<file path="src/rtl/quantum_timer.sv">
// quantum_timer: multi-slot preemption timer. Each process slot holds its own
// quantum; the running slot counts down on every non-held instruction clock and
// raises a held interrupt carrying the expired slot number until acknowledged.
// With ROUND_ROBIN=1 an acknowledge automatically starts the next slot that has
// a nonzero quantum.
module quantum_timer #(
    parameter int WIDTH       = 32,
    parameter int CHANNELS    = 4,
    parameter int CH_W        = 2,
    parameter int ROUND_ROBIN = 1
) (
    input  logic             clock,
    input  logic             reset,
    input  logic             load,
    input  logic [CH_W-1:0]  load_ch,
    input  logic [WIDTH-1:0] quantum,
    input  logic             start,
    input  logic [CH_W-1:0]  start_ch,
    input  logic             hold,
    input  logic             finish,
    input  logic             ack,
    output logic             interrupt,
    output logic [CH_W-1:0]  irq_ch,
    output logic             active,
    output logic [CH_W-1:0]  active_ch,
    output logic [WIDTH-1:0] remaining
);

    typedef enum logic [1:0] {
        S_IDLE    = 2'd0,
        S_RUN     = 2'd1,
        S_EXPIRED = 2'd2
    } state_t;

    // One extra bit so CHANNELS itself is representable for range checks.
    localparam logic [CH_W:0] CH_LIMIT = (CH_W + 1)'(CHANNELS);

    state_t           state_q, state_d;
    logic [WIDTH-1:0] count_q, count_d;
    logic [CH_W-1:0]  active_ch_q, active_ch_d;
    logic [CH_W-1:0]  irq_ch_q, irq_ch_d;
    logic [WIDTH-1:0] quanta_q [CHANNELS];
    logic [WIDTH-1:0] quanta_d [CHANNELS];

    logic             load_valid;
    logic             start_valid;
    logic             rr_found;
    logic [CH_W-1:0]  rr_ch;
    logic [CH_W-1:0]  rr_idx;

    assign load_valid  = load  && ({1'b0, load_ch}  < CH_LIMIT);
    assign start_valid = start && ({1'b0, start_ch} < CH_LIMIT);

    // Quantum table writes; a write never touches the live counter.
    always_comb begin
        // NOTE: every combinational output gets a default first so no path
        // leaves it unassigned, which would otherwise infer a latch.
        quanta_d = quanta_q;
        if (load_valid) begin
            quanta_d[load_ch] = quantum;
        end
    end

    // Round-robin search: first nonzero quantum after the current slot,
    // wrapping around and visiting the current slot last.
    always_comb begin
        rr_found = 1'b0;
        rr_ch    = '0;
        rr_idx   = '0;
        for (int k = 1; k <= CHANNELS; k++) begin
            rr_idx = CH_W'((int'(active_ch_q) + k) % CHANNELS);
            if (!rr_found && (quanta_q[rr_idx] != '0)) begin
                rr_found = 1'b1;
                rr_ch    = rr_idx;
            end
        end
    end

    // Next-state logic, priority finish > start > ack > countdown.
    always_comb begin
        state_d     = state_q;
        count_d     = count_q;
        active_ch_d = active_ch_q;
        irq_ch_d    = irq_ch_q;

        if ((state_q != S_IDLE) && finish) begin
            state_d = S_IDLE;
            count_d = '0;
        end else if (start_valid) begin
            count_d     = quanta_q[start_ch];
            active_ch_d = start_ch;
            if (quanta_q[start_ch] == '0) begin
                state_d  = S_EXPIRED;
                irq_ch_d = start_ch;
            end else begin
                state_d = S_RUN;
            end
        end else begin
            case (state_q)
                S_RUN: begin
                    if (!hold) begin
                        // Count reaching zero expires; never wraps below 0.
                        if ((count_q == '0) || (count_q == WIDTH'(1))) begin
                            count_d  = '0;
                            irq_ch_d = active_ch_q;
                            state_d  = S_EXPIRED;
                        end else begin
                            count_d = count_q - WIDTH'(1);
                        end
                    end
                end
                S_EXPIRED: begin
                    count_d = '0;
                    if (ack) begin
                        if ((ROUND_ROBIN != 0) && rr_found) begin
                            count_d     = quanta_q[rr_ch];
                            active_ch_d = rr_ch;
                            state_d     = S_RUN;
                        end else begin
                            state_d = S_IDLE;
                        end
                    end
                end
                default: begin
                    state_d = S_IDLE;
                end
            endcase
        end
    end

    // State, counter, slot registers and quantum table.
    always_ff @(posedge clock or negedge reset) begin
        if (!reset) begin
            state_q     <= S_IDLE;
            count_q     <= '0;
            active_ch_q <= '0;
            irq_ch_q    <= '0;
            // NOTE: the quantum table is a small register file that must read
            // back zero after reset, so it is reset like any other flop rather
            // than treated as an unreset RAM.
            for (int i = 0; i < CHANNELS; i++) begin
                quanta_q[i] <= '0;
            end
        end else begin
            // NOTE: sequential state uses non-blocking assignments so every
            // flop samples the values from before this edge.
            state_q     <= state_d;
            count_q     <= count_d;
            active_ch_q <= active_ch_d;
            irq_ch_q    <= irq_ch_d;
            quanta_q    <= quanta_d;
        end
    end

    assign interrupt = (state_q == S_EXPIRED);
    assign active    = (state_q == S_RUN);
    assign irq_ch    = irq_ch_q;
    assign active_ch = active_ch_q;
    assign remaining = count_q;

endmodule

</file>
<file path="config.mk">
export PLATFORM = asap7
export DESIGN_NAME = quantum_timer
export DESIGN_NICKNAME = d
export VERILOG_FILES = /design/src/rtl/quantum_timer.sv
export SDC_FILE = /design/constraint.sdc
export NUM_CORES = 1
export LEC_CHECK = 0
export BUFFER_PORTS_ARGS = -buffer_cell BUFx4_ASAP7_75t_R
export CORE_UTILIZATION = 40
export CORNER = BC
export DETAILED_ROUTE_END_ITERATION = 7
export HOLD_SLACK_MARGIN = 15.0
export PLACE_DENSITY = 0.57
export SLEW_MARGIN = 20
export SYNTH_ARGS = -nofsm -noshare
export SYNTH_HDL_FRONTEND = slang
export SYNTH_SLANG_ARGS = --single-unit
</file>
<file path="constraint.sdc">
# times in ps, capacitances in fF
create_clock -name clock -period 660 [get_ports clock]
set_input_delay 33 -clock clock [delete_from_list [all_inputs] [get_ports clock]]
set_output_delay 33 -clock clock [all_outputs]
set_load 10 [all_outputs]
</file>
<file path="asap7_excerpts/config.mk">
# Excerpt of asap7/config.mk
# A value set with ?= is a default, which the design's own settings replace.
export DONT_USE_CELLS          = *x1p*_ASAP7* *xp*_ASAP7*
export DONT_USE_CELLS          += SDF* ICG*
export IO_PLACER_H             ?= M4
export IO_PLACER_V             ?= M5
export MIN_ROUTING_LAYER       ?= M2
export MIN_CLK_ROUTING_LAYER   ?= M4
export MAX_ROUTING_LAYER       ?= M7
</file>
<file path="asap7_excerpts/tech.lef">
# Excerpt of asap7/lef/asap7_tech_1x_201209.lef
LAYER M2
  TYPE ROUTING ;
  DIRECTION HORIZONTAL ;
  WIDTH 0.018 ;
  PITCH 0.045 0.036 ;
END M2
LAYER M3
  TYPE ROUTING ;
  DIRECTION VERTICAL ;
  PITCH 0.036 ;
  WIDTH 0.018 ;
END M3
LAYER M4
  TYPE ROUTING ;
  DIRECTION HORIZONTAL ;
  PITCH 0.048 ;
  WIDTH 0.024 ;
END M4
LAYER M5
  TYPE ROUTING ;
  DIRECTION VERTICAL ;
  PITCH 0.048 ;
  WIDTH 0.024 ;
END M5
LAYER M6
  TYPE ROUTING ;
  DIRECTION HORIZONTAL ;
  PITCH 0.064 ;
  WIDTH 0.032 ;
END M6
LAYER M7
  TYPE ROUTING ;
  DIRECTION VERTICAL ;
  PITCH 0.064 ;
  WIDTH 0.032 ;
  TYPE ROUTING ;
  DIRECTION VERTICAL ;
END M7
# Excerpt of asap7/lef/asap7sc7p5t_28_R_1x_220121a.lef
SITE asap7sc7p5t
  CLASS CORE ;
  SIZE 0.054 BY 0.270 ;
END asap7sc7p5t
</file>
<file path="asap7_excerpts/setRC.tcl">
# Excerpt of asap7/setRC.tcl
# kohm/um and fF/um, for estimates until the routed wires are extracted.
set_layer_rc -layer M2 -resistance 4.62311E-02 -capacitance 1.84542E-01
set_layer_rc -layer M3 -resistance 3.63251E-02 -capacitance 1.53955E-01
set_layer_rc -layer M4 -resistance 2.03083E-02 -capacitance 1.89434E-01
set_layer_rc -layer M5 -resistance 1.93005E-02 -capacitance 1.71593E-01
set_layer_rc -layer M6 -resistance 1.18619E-02 -capacitance 1.76146E-01
set_layer_rc -layer M7 -resistance 1.25311E-02 -capacitance 1.47030E-01
set_wire_rc -signal -resistance 3.23151E-02 -capacitance 1.73323E-01
set_wire_rc -clock -resistance 5.13971E-02 -capacitance 1.44549E-01
</file>
<file path="asap7_excerpts/cells.lib">
/* Excerpt of the cell library that the flow read, with its values unchanged. Cells: for some kinds
   of gate, the type with the most total area after synthesis (run 1). Some cells of the worst setup
   path after layout (run 1) are included. Some of that path's arcs have their delay table, in full.
   The other tables are samples, cut to their first index points. All files have the units and
   conditions of the first. Everything else is left out. */
/* asap7/lib/NLDM/asap7sc7p5t_AO_RVT_FF_nldm_211120.lib.gz */
library (asap7sc7p5t_AO_RVT_FF_nldm_211120) {
  delay_model : table_lookup;
  capacitive_load_unit (1,ff);
  leakage_power_unit : "1pW";
  time_unit : "1ps";
  voltage_unit : "1V";
  input_threshold_pct_fall : 50;
  input_threshold_pct_rise : 50;
  nom_temperature : 0;
  nom_voltage : 0.77;
  output_threshold_pct_fall : 50;
  output_threshold_pct_rise : 50;
  slew_lower_threshold_pct_fall : 10;
  slew_lower_threshold_pct_rise : 10;
  slew_upper_threshold_pct_fall : 90;
  slew_upper_threshold_pct_rise : 90;
  operating_conditions (PVT_0P77V_0C) {
    process : 1;
    temperature : 0;
    voltage : 0.77;
  }
  cell (AO21x1_ASAP7_75t_R) {
    area : 0.08748;
    leakage_power () {
      value : 82.0151;
    }
    pin (Y) {
      direction : output;
      function : "(A1 * A2) + (B)";
    }
    pin (A1) {
      direction : input;
      capacitance : 0.620008;
    }
    pin (A2) {
      direction : input;
      capacitance : 0.634173;
    }
    pin (B) {
      direction : input;
      capacitance : 0.634463;
    }
  }
}
/* asap7/lib/NLDM/asap7sc7p5t_INVBUF_RVT_FF_nldm_220122.lib.gz */
library (asap7sc7p5t_INVBUF_RVT_FF_nldm_211120) {
  lu_table_template (delay_template_7x7_x1) {
    variable_1 : input_net_transition;
    variable_2 : total_output_net_capacitance;
  }
  cell (INVx4_ASAP7_75t_R) {
    area : 0.08748;
    pin (Y) {
      direction : output;
      function : "!A";
      timing () {
        related_pin : "A";
        timing_sense : negative_unate;
        timing_type : combinational;
        cell_rise (delay_template_7x7_x1) {
          index_1 ("5, 10, 20, 40, 80, 160, 320");
          index_2 ("2.88, 5.76, 11.52, 23.04, 46.08, 92.16, 184.32");
          values ( \
            "4.96715, 6.92982, 10.8259, 18.5034, 33.8293, 64.4853, 125.813", \
            "6.37304, 8.66203, 12.5825, 20.2706, 35.6585, 66.3182, 127.541", \
            "8.36715, 11.3592, 15.9754, 23.7326, 39.1023, 69.7476, 131.038", \
            "11.0882, 15.041, 21.2557, 30.6438, 46.227, 76.6859, 138.175", \
            "14.8616, 20.26, 28.5078, 41.0482, 59.808, 90.3756, 151.454", \
            "20.4777, 27.5281, 38.6794, 55.2706, 80.6182, 118.057, 180.04", \
            "28.8855, 38.342, 52.9133, 75.3849, 109.397, 159.118, 234.231" \
          );
        }
      }
    }
    pin (A) {
      direction : input;
      capacitance : 2.5933;
    }
  }
}
/* asap7/lib/NLDM/asap7sc7p5t_OA_RVT_FF_nldm_211120.lib.gz */
library (asap7sc7p5t_OA_RVT_FF_nldm_211120) {
  lu_table_template (delay_template_7x7_x1) {
    variable_1 : input_net_transition;
    variable_2 : total_output_net_capacitance;
  }
  cell (OA211x2_ASAP7_75t_R) {
    area : 0.11664;
    leakage_power () {
      value : 109.87;
    }
    pin (Y) {
      direction : output;
      function : "(A1 * B * C) + (A2 * B * C)";
    }
    pin (A1) {
      direction : input;
      capacitance : 0.541166;
    }
    pin (A2) {
      direction : input;
      capacitance : 0.570419;
    }
    pin (B) {
      direction : input;
      capacitance : 0.437017;
    }
    pin (C) {
      direction : input;
      capacitance : 0.447261;
    }
  }
  cell (OA21x2_ASAP7_75t_R) {
    area : 0.10206;
    pin (Y) {
      direction : output;
      function : "(A1 * B) + (A2 * B)";
      timing () {
        related_pin : "A2";
        timing_sense : positive_unate;
        timing_type : combinational;
        cell_fall (delay_template_7x7_x1) {
          index_1 ("5, 10, 20, 40, 80, 160, 320");
          index_2 ("1.44, 2.88, 5.76, 11.52, 23.04, 46.08, 92.16");
          values ( \
            "16.8908, 19.3758, 23.4994, 30.7403, 44.3639, 71.1847, 124.669", \
            "18.2879, 20.7219, 24.8418, 32.0861, 45.7278, 72.5619, 126.048", \
            "21.2878, 23.7336, 27.8441, 35.063, 48.6815, 75.5031, 128.989", \
            "25.9783, 28.526, 32.736, 40.0696, 53.6931, 80.4713, 133.941", \
            "32.7493, 35.4234, 39.6951, 47.078, 60.8561, 87.7316, 141.215", \
            "42.1868, 45.1017, 49.6483, 57.189, 70.8879, 97.8209, 151.503", \
            "55.9443, 59.1944, 64.178, 72.1613, 86.1501, 112.922, 166.247" \
          );
        }
      }
    }
    pin (A1) {
      direction : input;
      capacitance : 0.618357;
    }
    pin (A2) {
      direction : input;
      capacitance : 0.64849;
    }
    pin (B) {
      direction : input;
      capacitance : 0.636321;
    }
  }
}
/* asap7/lib/NLDM/asap7sc7p5t_SIMPLE_RVT_FF_nldm_211120.lib.gz */
library (asap7sc7p5t_SIMPLE_RVT_FF_nldm_250407) {
  lu_table_template (delay_template_7x7) {
    variable_1 : input_net_transition;
    variable_2 : total_output_net_capacitance;
  }
  cell (AND4x1_ASAP7_75t_R) {
    area : 0.10206;
    pin (Y) {
      direction : output;
      function : "(A * B * C * D)";
      timing () {
        related_pin : "B";
        timing_sense : positive_unate;
        timing_type : combinational;
        cell_rise (delay_template_7x7) {
          index_1 ("5, 10, 20, 40, 80, 160, 320");
          index_2 ("0.72, 1.44, 2.88, 5.76, 11.52, 23.04, 46.08");
          values ( \
            "20.3351, 23.2283, 28.0631, 36.4554, 51.9949, 82.307, 142.704", \
            "21.2481, 24.134, 28.9659, 37.358, 52.9047, 83.2212, 143.623", \
            "23.2168, 26.0965, 30.9288, 39.3194, 54.8652, 85.2012, 145.603", \
            "26.3191, 29.2817, 34.2178, 42.7747, 58.3775, 88.7442, 149.107", \
            "30.9595, 33.9873, 38.9708, 47.5331, 63.3393, 93.8658, 154.26", \
            "37.8233, 40.9792, 46.0885, 54.7429, 70.5113, 101.122, 161.884", \
            "48.0208, 51.5069, 56.9477, 65.8693, 81.8156, 112.438, 173.087" \
          );
        }
      }
    }
    pin (A) {
      direction : input;
      capacitance : 0.65759;
    }
    pin (B) {
      direction : input;
      capacitance : 0.613859;
    }
    pin (C) {
      direction : input;
      capacitance : 0.612111;
    }
    pin (D) {
      direction : input;
      capacitance : 0.630056;
    }
  }
  cell (NAND2x1_ASAP7_75t_R) {
    area : 0.08748;
    cell_leakage_power : 73.0228;
    leakage_power () {
      value : 73.0228;
    }
    pin (Y) {
      direction : output;
      function : "(!A) + (!B)";
    }
    pin (A) {
      direction : input;
      capacitance : 1.07898;
    }
    pin (B) {
      direction : input;
      capacitance : 1.08055;
    }
  }
  cell (NOR2x1_ASAP7_75t_R) {
    area : 0.08748;
    cell_leakage_power : 45.8729;
    leakage_power () {
      value : 45.8729;
    }
    pin (Y) {
      direction : output;
      function : "(!A * !B)";
    }
    pin (A) {
      direction : input;
      capacitance : 1.08944;
    }
    pin (B) {
      direction : input;
      capacitance : 1.10419;
    }
  }
}
/* asap7/lib/NLDM/asap7sc7p5t_SEQ_RVT_FF_nldm_220123.lib */
library (asap7sc7p5t_SEQ_RVT_FF_nldm_220123) {
  power_lut_template (passive_power_template_7x1) {
    variable_1 : input_transition_time;
  }
  cell (DFFASRHQNx1_ASAP7_75t_R) {
    area : 0.37908;
    leakage_power () {
      value : 190.671;
    }
    pin (QN) {
      direction : output;
      function : "IQN";
    }
    pin (CLK) {
      direction : input;
      capacitance : 0.503152;
      internal_power () {
        when : "(!D * !RESETN * !SETN * !QN)";
        rise_power (passive_power_template_7x1) {
          index_1 ("5, 10, 20");
          values ( \
            "0.3345, 0.32966, 0.324972" \
          );
        }
      }
    }
    pin (D) {
      direction : input;
      capacitance : 0.623429;
    }
    pin (RESETN) {
      direction : input;
      capacitance : 0.802909;
    }
    pin (SETN) {
      direction : input;
      capacitance : 1.16446;
    }
    ff (IQN,IQNN) {
      clear : "!SETN";
      clocked_on : "CLK";
      next_state : "!D";
      preset : "!RESETN";
    }
  }
}
</file>
== Word level (Yosys, flattened, before mapping) ==
Cells that the tools add are included.

* Register bits after elaboration: 166
* Bits in latches: 0
* Bits in writable memories: 0
* Bits in read-only memories: 0
* Input bits: 43
* Output and inout port bits: 38
* Word-level logic and storage cells: 116
* Memories kept: 0

* $add $sub $neg: 5
* Multiply operators: 0
* Div/mod/pow operators: 0
* $lt $le $gt $ge: 8
* Eq/ne operators: 8
* Shift operators: 0
* Multiplexer cells: 53
* Bitwise gates (word level): 8
* Reductions and logical operators: 26

{| class="wikitable"
|+ Operator list
! cell !! count
|-
| $mux 32 || 19
|-
| $bmux 32 s2 || 6
|-
| $bwmux 128 || 1
|-
| $reduce_bool 32->1 || 4
|-
| $demux 32 s2 || 1
|-
| $logic_not 32->1 || 2
|-
| $pmux 32 s2 || 1
|-
| $mux 2 || 19
|-
| $eq 32x1->1 const B || 1
|-
| $sub 32x1->32 const B || 1
|-
| $ge 3x3->1 const B || 7
|-
| $not 2->3 || 7
|-
| $reduce_bool 2->1 || 6
|-
| $ne 4x3->1 const B || 2
|-
| $logic_and 1x1->1 || 5
|-
| $mux 1 || 5
|-
| $reduce_and 5->1 || 1
|-
| $add 2x1->2 const B || 2
|-
| $add 2x2->2 const B || 2
|-
| $ne 4x2->1 const B || 1
|-
| $pmux 2 s2 || 1
|-
| $reduce_and 4->1 || 1
|-
| $reduce_bool 4->1 || 1
|-
| $logic_not 1->1 || 3
|-
| other kinds (9) || 9
|}

== Logic depth before layout (Yosys ltp) ==
Gate-level depths: netlist (run 1).

* Depth in word-level cells: 25
* Gate-level depth with buffers: 14

== Worst setup path before layout (run 1) ==
Ideal clock, no wire load.

* Kind: flip-flop to flip-flop
* Start point: register active_ch_q[0], in the netlist active_ch[0]
* End point: register count_q[1], in the netlist remaining[1]
* Setup time: 14.7 ps
* Data arrival time: 298.9 ps
* Slack: 346.4 ps
* Stages on the path, launching flop included: 14
* Path buffers: 4
* Clock period less this slack: 313.6 ps
* Path through: DFFASRHQNx1 INVx4 BUFx4f AND4x1 OAI22x1 AO22x2 AO21x1 BUFx6f AO22x2 BUFx3 BUFx3 OA211x2 AOI211x1 OA21x2

* Cells in the longest elaborated chain, start to end: 25
* Elaborated cells on any way between the ends: 47

{| class="wikitable"
|+ RTL lines
! item !! line !! RTL
|-
| start, declared || 40 || <nowiki>logic [CH_W-1:0] active_ch_q, active_ch_d;</nowiki>
|-
| start signal, assigned || 149 || <nowiki>active_ch_q <= active_ch_d;</nowiki>
|-
| $add 2x1->2 || 71 || <nowiki>rr_idx = CH_W'((int'(active_ch_q) + k) % CHANNELS);</nowiki>
|-
| $not 2->3 (implied by the code) || 72 || <nowiki>if (!rr_found && (quanta_q[rr_idx] != '0)) begin</nowiki>
|-
| $bmux 32 s2 || 72 ||
|-
| $mux 32 (implied by the code) (2 in series) || 72 ||
|-
| $reduce_bool 32->1 || 72 ||
|-
| $mux 1 || 72 ||
|-
| $logic_not 1->1 || 72 ||
|-
| $logic_and 1x1->1 || 72 ||
|-
| [... 7 more ...] || -- ||
|-
| $not 2->3 (implied by the code) || 116 || <nowiki>count_d = quanta_q[rr_ch];</nowiki>
|-
| $bmux 32 s2 || 116 ||
|-
| $mux 32 (implied by the code) (2 in series) || 116 ||
|-
| $mux 32 * || 115 || <nowiki>if ((ROUND_ROBIN != 0) && rr_found) begin</nowiki>
|-
| $mux 32 * || 114 || <nowiki>if (ack) begin</nowiki>
|-
| $pmux 32 s2 * || 99 || <nowiki>case (state_q)</nowiki>
|-
| $mux 32 * || 89 || <nowiki>end else if (start_valid) begin</nowiki>
|-
| $mux 32 * || 86 || <nowiki>if ((state_q != S_IDLE) && finish) begin</nowiki>
|-
| end signal, assigned || 148 || <nowiki>count_q <= count_d;</nowiki>
|-
| end, declared || 39 || <nowiki>logic [WIDTH-1:0] count_q, count_d;</nowiki>
|}

Every way passes the cells marked *; elsewhere a longest branch is shown, timed or not. The select of a mux whose other input is x is not followed.
A chain may end at the register's enable or synchronous reset.

== Worst setup path after layout (run 1) ==
* Start point: register active_ch_q[0], in the netlist active_ch[0]
* End point: register count_q[9], in the netlist remaining[9]

The elaborated chain is that of the path after synthesis.

== The excerpt's cells in the synthesized netlist (run 1) ==
{| class="wikitable"
|+ Cells by type
! library cell !! count !! area (µm²)
|-
| DFFASRHQNx1 || 166 || 62.927
|-
| AO21x1 || 210 || 18.371
|-
| NOR2x1 || 157 || 13.734
|-
| OA211x2 || 82 || 9.564
|-
| NAND2x1 || 96 || 8.398
|-
| AND4x1 || 46 || 4.695
|-
| OA21x2 || 23 || 2.347
|-
| INVx4 || 1 || 0.087
|-
| types not in the excerpt (32) || 553 || 53.377
|-
| all cells || 1334 || 173.502
|}

== Cell delays on the worst setup path of the routed design (run 1) ==
With extracted wires. A load is pins plus wire; the timer also models wire resistance, so a delay can differ from the table's value at that load.

* Kind: flip-flop to flip-flop
* Launch clock arrival: 65.1 ps

{| class="wikitable"
|+ Arc by arc
! library cell !! timing arc !! edge in and out !! wire delay to the input (ps) !! slew at the input (ps) !! output load (fF) !! cell delay (ps)
|-
| DFFASRHQNx1 || CLK to QN || rise to fall || 0.0 || 13.1 || 25.59 || 103.3
|-
| INVx4 || A to Y || fall to rise || 7.8 || 146.8 || 32.65 || 60.0
|-
| AND4x1 || B to Y || rise to rise || 5.6 || 90.8 || 1.57 || 35.3
|-
| OAI22x1 || A2 to Y || rise to fall || 0.2 || 17.0 || 2.28 || 13.4
|-
| AOI22x1 || A2 to Y || fall to rise || 0.4 || 17.8 || 3.40 || 19.1
|-
| AND3x1 || B to Y || rise to rise || 0.3 || 28.5 || 0.86 || 21.2
|-
| OA222x2 || C1 to Y || rise to rise || 0.1 || 10.2 || 27.21 || 62.4
|-
| NAND2x1 || B to Y || rise to fall || 2.9 || 91.8 || 22.41 || 71.6
|-
| OA211x2 || C to Y || fall to fall || 7.0 || 134.4 || 0.74 || 61.4
|-
| OA21x2 || A2 to Y || fall to fall || 0.1 || 13.1 || 0.76 || 18.0
|-
| OA21x2 || A1 to Y || fall to fall || 0.1 || 6.3 || 0.78 || 16.1
|}

* Data arrival time: 571.6 ps
* Data required time: 720.2 ps
* Slack: 148.6 ps

==> impl_metrics.tcl, run 1 <==
set metrics [dict create \
    outcome "finished, final reports clean" \
    synthAdderAreaFrac 0 \
    maxSlewViolCount 0 \
    placed_cell_area_um2 186.3 \
    syn_area_um2 173.5 \
    p_sw_frac 0.4320 \
    syn_area_per_cell_um2 0.1301 \
    pwr-share-seq 0.324 \
    rows 76 \
    reg2reg_slack_ps 149 \
    p_int_mw 1.014 \
    grt_overflow 0 \
    seq_area_um2 62.93 \
    dr.pass1.iters 4 \
    portBuffers 80 \
    dp_hpwl_mm 3.576 \
    cap_violations 0 \
    multi_input_area_um2 97.22 \
    ff2ff_path_depth 10 \
    wl_m2_mm 2.188 \
    hold_violations 0 \
    yosysSeqAreaShare 0.3627 \
    root_buffer "BUFx4" \
    grt_pass1_wl_mm 7.279 \
    switching_power_mw 0.7709 \
    fin_crit_sh 0.7748 \
    holdPathStages 5 \
    grt.total_usage 0.1121 \
    drive_above_1_share 0.2680 \
    critical_path_arrival_ps 572 \
    nFillCells 2352 \
    tritoncts "done" \
    rsz0062_at_grt "false" \
    critPathSlowestCell "DFFASRHQNx1" \
    drt-total-wl_mm 4.965 \
    yosysWarnings 1 \
    syn_to_final_growth_pct 16.93 \
    synth_compound_area_frac 0.2718 \
    cts_buffer_depth 2 \
    die-area_um2 521.0 \
    max-slew-margin-rel 0.1845 \
    grt_max_degree 99 \
    ir_drop_uv 2929 \
    m3WireLength_mm 2.157 \
    synthSimpleGateAreaFrac 0.2707 \
    min_from "quantum[27]" \
    gp_congestion 0.5801 \
    drtIter0Drc 397 \
    initial_core_util 0.4067 \
    crit_fanout 32 \
    reg2reg_from "active_ch[0]" \
    antenna_left 0 \
    worst-path-buf-inv 1 \
    nets 1698 \
    cpMostUsedCell "OA21x2" \
    synthXorXnorAreaFrac 0.01756 \
    yosys_register_bits 166 \
    vias_per_cell 7.934 \
    fp.dieW_um 22.83 \
    startpoint "active_ch[0]" \
    worst_pin_slew_ps 261.0 \
    clk_latency_ps 69 \
    synth_comb_area_leader "compound AO/OA/AOI/OAI gates" \
    path_cells "INVx4 > AND4x1 > OAI22x1 > AOI22x1 > AND3x1 > OA222x2 > NAND2x1 > OA211x2 > OA21x2 > OA21x2" \
    wl_m4_um 547 \
    synthDistinctLibCells 40 \
    final.setup.tns_ps 0 \
    die_y_um 22.83 \
    whs_endpoint "quanta_q[91]" \
    hold_path_class "in -> reg" \
    pwr-share-comb 0.487 \
    ioPinCount 81 \
    wl_per_cell_um 2.728 \
    criticalPathCategory "reg -> reg" \
    h-tree-depth 4 \
    crit_required_ps 720 \
    max_stage_delay_ps 103 \
    final_common_cell "AO21x1" \
    core-area_um2 426.6 \
    min_period_ps 511.4 \
    powerDensity_nw_per_um2 8796 \
    cts_made_buffers 17 \
    grt_pass1_vias 11946 \
    cp-start-kind "flop" \
    diodes 0 \
    end_kind "flop" \
    num_vias 14439 \
    leakagePower_nw 101.7 \
    post_cts_resized 0 \
    mostFrequentLayoutCells "AO21x1 (210), DFFASRHQNx1 (166), TIEHIx1 (166), NOR2x1 (157), BUFx2 (141)" \
    setup-violations-final 0 \
    skew_ps 6.711 \
    drc 0 \
    crit_family "compound AO/OA/AOI/OAI gates" \
    fmax_ghz 1.956 \
    synth_cells 1334 \
    whs_ps 21.38 \
    fin_area_um2 202.9 \
    clk_pin_slew_worst_paths_ps 14 \
    power.share.clock 0.189 \
    numClockSinks 166 \
    worstReg2RegEnd "remaining[9]" \
]
==> worst register-to-register path: stages (launching register included) <==
cell         delay (ps)
DFFASRHQNx1         103
INVx4                68
AND4x1               41
OAI22x1              14
AOI22x1              19
AND3x1               22
OA222x2              63
NAND2x1              75
OA211x2              68
OA21x2               18
OA21x2               16
==> synthesized netlist by cell type <==
library cell | number | area, um2
INVx4 | 1 | 0.08748
BUFx4f | 3 | 0.3499
TIEHIx1 | 1 | 0.04374
AO21x1 | 210 | 18.37
XNOR2x2 | 19 | 3.047
AO222x2 | 1 | 0.1750
OA21x2 | 23 | 2.347
OAI21x1 | 12 | 1.400
OA33x2 | 3 | 0.4374
OR5x1 | 4 | 0.4666
AND3x1 | 68 | 5.949
AO221x1 | 36 | 5.249
AOI21x1 | 16 | 1.866
OR2x2 | 9 | 0.7873
OAI22x1 | 8 | 1.166
OA211x2 | 82 | 9.564
AOI221x1 | 6 | 1.225
AND5x1 | 2 | 0.2333
OR3x1 | 22 | 1.925
AO22x2 | 3 | 0.4374
AO32x1 | 10 | 1.166
AND2x2 | 37 | 3.237
INVx1 | 128 | 5.599
AO22x1 | 5 | 0.6561
BUFx12f | 1 | 0.2624
BUFx3 | 6 | 0.5249
AND4x1 | 46 | 4.695
NOR3x1 | 8 | 1.283
AO31x2 | 1 | 0.2333
BUFx6f | 6 | 0.8748
INVx2 | 1 | 0.05832
OA222x2 | 1 | 0.1750
NAND3x1 | 32 | 5.132
AOI211x1 | 12 | 2.100
BUFx2 | 77 | 5.613
OR4x1 | 11 | 1.123
NOR2x1 | 157 | 13.73
DFFASRHQNx1 | 166 | 62.93
NAND2x1 | 96 | 8.398
AOI22x1 | 4 | 0.5832
==> stage by stage <==
| step | util | worst slack, ps | instances | total power, mW |
|---|---|---|---|---|
| after global placement | 0.4367 | 171.9 | 1643 | 1.411 |
| after detailed placement | 0.4367 | 163.2 | 1643 | 1.413 |
| after CTS | 0.4722 | 163.3 | 1814 | 1.778 |
| after global routing | 0.4756 | 141.0 | 1820 | 1.838 |
| after floorplan | - | 346.4 | 1499 | 1.252 |
| final | 0.4756 | 148.6 | 1820 | 1.785 |
==> metal layers <==
metal  global-route usage  part of all wire  up-vias
M2                 0.3072              0.44     8124
M6                      0                 0        0
M1                      -                 -     5194
M7                      0                 0        -
M5                0.01990             0.015        0
M3                 0.1943              0.43     1053
M4                0.03206              0.11       68
==> kinds of logic after synthesis <==
group           after synthesis
simple gates                492
compound gates              433
buf+inv                     223
flops                       166
xor+xnor                     19
other cells                   1
==> power by group through the flow <==
stage / Combinational (mW) / Sequential [mW] / Clock, mW
5_1_grt: 0.900 / 0.584 / 0.354
6_report: 0.869 / 0.578 / 0.338
2_1_floorplan: 0.711 / 0.541 / 0
4_1_cts: 0.860 / 0.576 / 0.342
3_3_place_gp: 0.828 / 0.583 / 0
3_5_place_dp: 0.830 / 0.583 / 0
==> flip-flops by register name (all words and copies together), names as in the netlist <==
| register | count |
|---|---|
| quanta_q | 128 |
| remaining | 32 |
| active_ch | 2 |
| irq_ch | 2 |
| state_q | 2 |
==> worst max-delay path by stage <==
stage | end | cells past startpoint
after floorplan | remaining[1] | 13
after global placement | remaining[22] | 9
after detailed placement | remaining[22] | 9
after CTS | remaining[9] | 10
after global routing | remaining[22] | 9
final | remaining[9] | 10
==> area by class of cell <==
cell class,count,area share
Multi-Input combinational cell,944,0.4792
Timing Repair Buffer,230,0.09989
Tap cell,152,0.02185
Sequential cell,166,0.3102
Clock buffer,22,0.02070
Inverter,130,0.02831
Tie cell,166,0.03579
Clock inverter,10,0.004096
==> timing repair <==
item / CTS / global route
hold buffers: 139 / 1
endpoints found under the hold margin: 199 / 5
setup buffers: 0 / 0
(Power assumes the default switching activity.)
==> run 2: changes to the inputs <==
==> constraint.sdc (replaced) <==
# times in ps, capacitances in fF
create_clock -name clock -period 490 [get_ports clock]
set_input_delay 24.5 -clock clock [delete_from_list [all_inputs] [get_ports clock]]
set_output_delay 24.5 -clock clock [all_outputs]
set_load 10 [all_outputs]
==> run 2 against run 1 <==
Effect of this change: via count up 0.35%; utilization up 0.69 points; sequential cell count unchanged; largest cell class unchanged; highest routed layer is now M6; count of clock-buffer cells in the layout down 3; setup slack worse by 70 ps.
==> impl_metrics.tcl, run 2 (synthesis gave the netlist of run 1 again) <==
set metrics [dict create \
    worst_pin_slew_ps 244.8 \
    grt_pass1_vias 12257 \
    rsz0062_at_grt "false" \
    diodes 0 \
    powerDensity_nw_per_um2 11680 \
    cp-start-kind "flop" \
    core-area_um2 426.6 \
    die_y_um 22.83 \
    skew_ps 14.63 \
    ff2ff_path_depth 11 \
    mostFrequentLayoutCells "AO21x1 (210), BUFx2 (175), DFFASRHQNx1 (166), TIEHIx1 (166), NOR2x1 (157)" \
    final.setup.tns_ps 0 \
    m3WireLength_mm 2.137 \
    dr.pass1.iters 4 \
    numClockSinks 166 \
    whs_ps 18.70 \
    antenna_left 0 \
    cts_setup_buffers 0 \
    cts_buffer_depth 2 \
    syn_to_final_growth_pct 18.62 \
    post-place-cells 1651 \
    initial_core_util 0.4067 \
    path_cells "BUFx6f > AND2x2 > AND3x1 > OAI22x1 > AO22x2 > OA211x2 > OA222x2 > NAND2x1 > OA211x2 > OA211x2 > AO221x1" \
    min_period_ps 411.3 \
    maxSlewViolCount 0 \
    critPathSlowestCell "NAND2x1" \
    holdPathStages 6 \
    wl_m2_mm 2.219 \
    nFillCells 2348 \
    criticalPathCategory "reg -> reg" \
    largest_reg_flops 128 \
    nets 1736 \
    total_power_mw 2.405 \
    critical_path_arrival_ps 460 \
    hold_path_class "in -> reg" \
    clk_latency_ps 75 \
    reg2reg_from "active_ch[0]" \
    regMostFlops "quanta_q" \
    root_buffer "BUFx4" \
    cap_violations 0 \
    stdcell_count 1858 \
    gp_congestion 0.5984 \
    end_kind "flop" \
    hold_violations 0 \
    ir_drop_uv 5135 \
    cts_made_buffers 17 \
    grt.total_usage 0.1119 \
    cpMostUsedCell "OA211x2" \
    worstReg2RegEnd "remaining[22]" \
    leakagePower_nw 102.9 \
    grt_overflow 0 \
    dp_hpwl_mm 3.597 \
    max_stage_delay_ps 70 \
    wl_m4_um 507 \
    fin_crit_sh 0.8394 \
    drc 0 \
    drtIter0Drc 463 \
    clk_pin_slew_worst_paths_ps 15 \
    min_from "quantum[27]" \
    ioPinCount 81 \
    crit_fanout 37 \
    grt_max_degree 111 \
    top_layer "M6" \
    fp.dieW_um 22.83 \
    die-area_um2 521.0 \
    wl_per_cell_um 2.656 \
    grt_pass1_wl_mm 7.342 \
    whs_endpoint "quanta_q[27]" \
    startpoint "active_ch[0]" \
    vias_per_cell 7.799 \
    utilization 0.4824 \
    setup-violations-final 0 \
    crit_required_ps 538 \
    drive_above_1_share 0.2843 \
    fmax_ghz 2.431 \
    max-slew-margin-rel 0.2351 \
    tritoncts "done" \
    final_common_cell "AO21x1" \
    num_vias 14490 \
    portBuffers 80 \
    h-tree-depth 4 \
    drt-total-wl_mm 4.934 \
    rows 76 \
    outcome "finished, final reports clean" \
    reg2reg_slack_ps 79 \
]
run 2: cell count changes in the layout (fill, tap and decap cells not counted), moves of 5 or more:
cell | previous run | this run
BUFx2 | 141 | 175
INVx3 | 6 | 0
BUFx3 | 3 | 8
INVx5 | 3 | 8
run 2: per-layer routing:
| layer | vias to the layer above | global-route usage |
|---|---|---|
| M1 | 5270 | - |
| M2 | 8104 | 0.3079 |
| M3 | 1035 | 0.1937 |
| M4 | 77 | 0.03294 |
| M5 | 4 | 0.01807 |
| M6 | 0 | 0 |
| M7 | - | 0 |
run 2: worst max-delay path: cells and delay by family, from the launching register on:
| family | cells | cell delay (ps) |
|---|---|---|
| AOI/OAI and AO/OA | 7 | 166 |
| buffers and inverters | 1 | 29 |
| and+or+nand+nor | 3 | 119 |
| DFF | 1 | 53 |
run 2: where the power goes:
group	internal (mW)	total, mW	switching, mW
clock network	0.228	0.460	0.231
logic	0.529	1.17	0.642
registers	0.584	0.774	0.190
run 2: how the worst max path moves through the flow:
| stage | slack (ps) | end | cells past startpoint |
|---|---|---|---|
| floorplan | 176 | remaining[1] | 13 |
| global placement | 99 | irq_ch[1] | 10 |
| detailed placement | 97 | remaining[22] | 10 |
| CTS | 92 | remaining[22] | 10 |
| global route | 75 | remaining[22] | 11 |
| finish | 79 | remaining[22] | 11 |
run 2: final cells by class:
type	instances	area, um2	area share
flip-flops and latches	166	62.93	0.3058
clock buffers	19	3.616	0.01757
multi-input cells	944	97.22	0.4724
tie cells	166	7.261	0.03528
clock inverters	13	2.012	0.009776
repair buffers	268	22.60	0.1098
inverters	130	5.745	0.02791
well taps	152	4.432	0.02154
run 2: through the flow:
step | setup WS (ps) | instance area [um2]
6_report | 78.68 | 205.8
5_1_grt | 74.80 | 205.8
4_1_cts | 91.80 | 205.5
3_5_place_dp | 96.78 | 187.2
3_3_place_gp | 98.76 | 187.2
2_1_floorplan | 176.4 | 180.7
run 2: repair_timing:
| item | CTS | global route |
|---|---|---|
| endpoints found under the hold margin | 296 | 0 |
| gates resized for setup | 0 | 0 |
| hold buffers | 174 | 0 |
==> run 3: changes to the inputs <==
==> constraint.sdc (replaced) <==
# times in ps, capacitances in fF
create_clock -name clock -period 408 [get_ports clock]
set_input_delay 20.4 -clock clock [delete_from_list [all_inputs] [get_ports clock]]
set_output_delay 20.4 -clock clock [all_outputs]
set_load 10 [all_outputs]
==> run 3 against run 2 <==
Effect of this change: register-to-register slack worse by 44 ps; non-clock buffer count up 63; setup slack worse by 44 ps; sequential share of layout area down 0.72 points; sequential cell count unchanged; wire length up 3.2%; utilization up 1.2 points.
==> impl_metrics.tcl, run 3 (synthesis gave the netlist of run 1 again) <==
set metrics [dict create \
    outcome "finished, final reports clean" \
    num_vias 14720 \
    h-tree-depth 4 \
    initial_core_util 0.4067 \
    cts_made_buffers 17 \
    end_kind "flop" \
    pwr-share-comb 0.496 \
    grt_pass1_wl_mm 7.508 \
    min_period_ps 373.3 \
    rsz0062_at_grt "false" \
    largest_reg_flops 128 \
    skew_ps 17.39 \
    leakagePower_nw 107.1 \
    dr.pass1.iters 4 \
    drtIter0Drc 460 \
    postCtsHoldBufs 179 \
    grt_use_m2 0.3026 \
    dp_hpwl_mm 3.706 \
    use_m3 0.2023 \
    wl_per_cell_um 2.650 \
    criticalPathCategory "reg -> reg" \
    vias_per_cell 7.663 \
    drc 0 \
    post_cts_resized 0 \
    portBuffers 80 \
    drt-total-wl_mm 5.091 \
    critical_path_arrival_ps 431 \
    fmax_ghz 2.679 \
    mostFrequentLayoutCells "BUFx2 (216), AO21x1 (210), DFFASRHQNx1 (166), TIEHIx1 (166), NOR2x1 (157)" \
    clk_latency_ps 78 \
    regMostFlops "quanta_q" \
    p_sw_frac 0.4277 \
    cts_setup_buffers 0 \
    diodes 0 \
    dp_worst_setup_slack_ps 51.97 \
    final_common_cell "BUFx2" \
    ioPinCount 81 \
    crit_fanout 14 \
    root_buffer "BUFx4" \
    utilization 0.4941 \
    ir_drop_uv 6033 \
    grt_max_degree 69 \
    core-area_um2 426.6 \
    total_power_mw 2.939 \
    grt_pass1_vias 12463 \
    grt_use_m4 0.04441 \
    clk_pin_slew_worst_paths_ps 13 \
    die_y_um 22.83 \
    setup_ws_ps 34.71 \
    drive_above_1_share 0.3098 \
    crit_required_ps 466 \
    placed_cell_area_um2 189.3 \
    antenna_left 0 \
    cap_violations 0 \
    max-slew-margin-rel 0.4947 \
    worst_pin_slew_ps 161.7 \
    numClockSinks 166 \
    nets 1799 \
    hold_violations 0 \
    setup-violations-final 0 \
    fp.dieW_um 22.83 \
    busiest_layer "M2" \
    gp_congestion 0.6325 \
    pwr-share-seq 0.310 \
    fin_crit_sh 0.9149 \
    hold_path_class "in -> reg" \
    final.setup.tns_ps 0 \
    power.share.clock 0.194 \
    tritoncts "done" \
    powerDensity_nw_per_um2 13940 \
    p_int_mw 1.682 \
    switching_power_mw 1.257 \
    cp-start-kind "flop" \
    syn_to_final_growth_pct 21.49 \
    rows 76 \
    grt_overflow 0 \
    cts_buffer_depth 2 \
    fin_area_um2 210.8 \
    die-area_um2 521.0 \
    grt.total_usage 0.1160 \
    maxSlewViolCount 0 \
]
run 3: cell count changes in the layout (fill, tap and decap cells not counted):
cell	before	now
BUFx6f	5	9
BUFx16f	1	2
INVx4	3	2
INVx5	8	3
CKINVDCx6p67	2	0
INVx3	0	5
BUFx12	0	4
BUFx3	8	26
BUFx8	1	0
CKINVDCx5p33	1	0
BUFx2	175	216
run 3: power by group through the flow:
stage / sequential [mW] / clock (mW) / combinational (mW)
floorplan: 0.875 / 0 / 1.15
global placement: 0.919 / 0 / 1.38
detailed placement: 0.921 / 0 / 1.38
CTS: 0.910 / 0.577 / 1.44
global route: 0.923 / 0.598 / 1.51
finish: 0.911 / 0.569 / 1.46
run 3: cell type report:
type / instances / area, um2
Clock buffer: 23 / 4.447
Clock inverter: 9 / 0.7582
Fill cell: 2310 / 215.8
Inverter: 130 / 5.745
Multi-Input combinational cell: 944 / 97.22
Sequential cell: 166 / 62.93
Tap cell: 152 / 4.432
Tie cell: 166 / 7.261
Timing Repair Buffer: 331 / 27.99
run 3: worst max-delay path, cell delays in order (launching register included):
cell,delay [ps]
DFFASRHQNx1,56
AND4x1,31
NAND3x1,19
AO221x1,29
AO22x1,25
AO21x1,32
AO22x2,42
BUFx3,28
AND2x2,21
AOI211x1,7
OR4x1,29
AO32x1,22
run 3: metal layers:
layer	share of wire	wire length [um]
M2	0.42	2144
M3	0.44	2222
M4	0.12	621
M5	0.020	102
M6	0	0
M7	0	0
run 3: per-stage QoR:
step                hold slack (ps)  cells
CTS                           15.10   1884
detailed placement            40.49   1673
floorplan                     3.497   1499
global route                  18.04   1921
global placement              39.74   1673
finish                        21.82   1921
run 3: worst paths after layout:
check                             from       endpoint  slack [ps]  cells after the start
min                        quantum[31]   quanta_q[63]          22                      6
max reg2reg                quanta_q[7]   remaining[3]          35                     11
min reg2reg                  irq_ch[1]      irq_ch[1]          40                      1
min in group asynchronous        reset   quanta_q[89]          27                      7
max                        quanta_q[7]   remaining[3]          35                     11
max in group asynchronous        reset  quanta_q[104]         304                      9
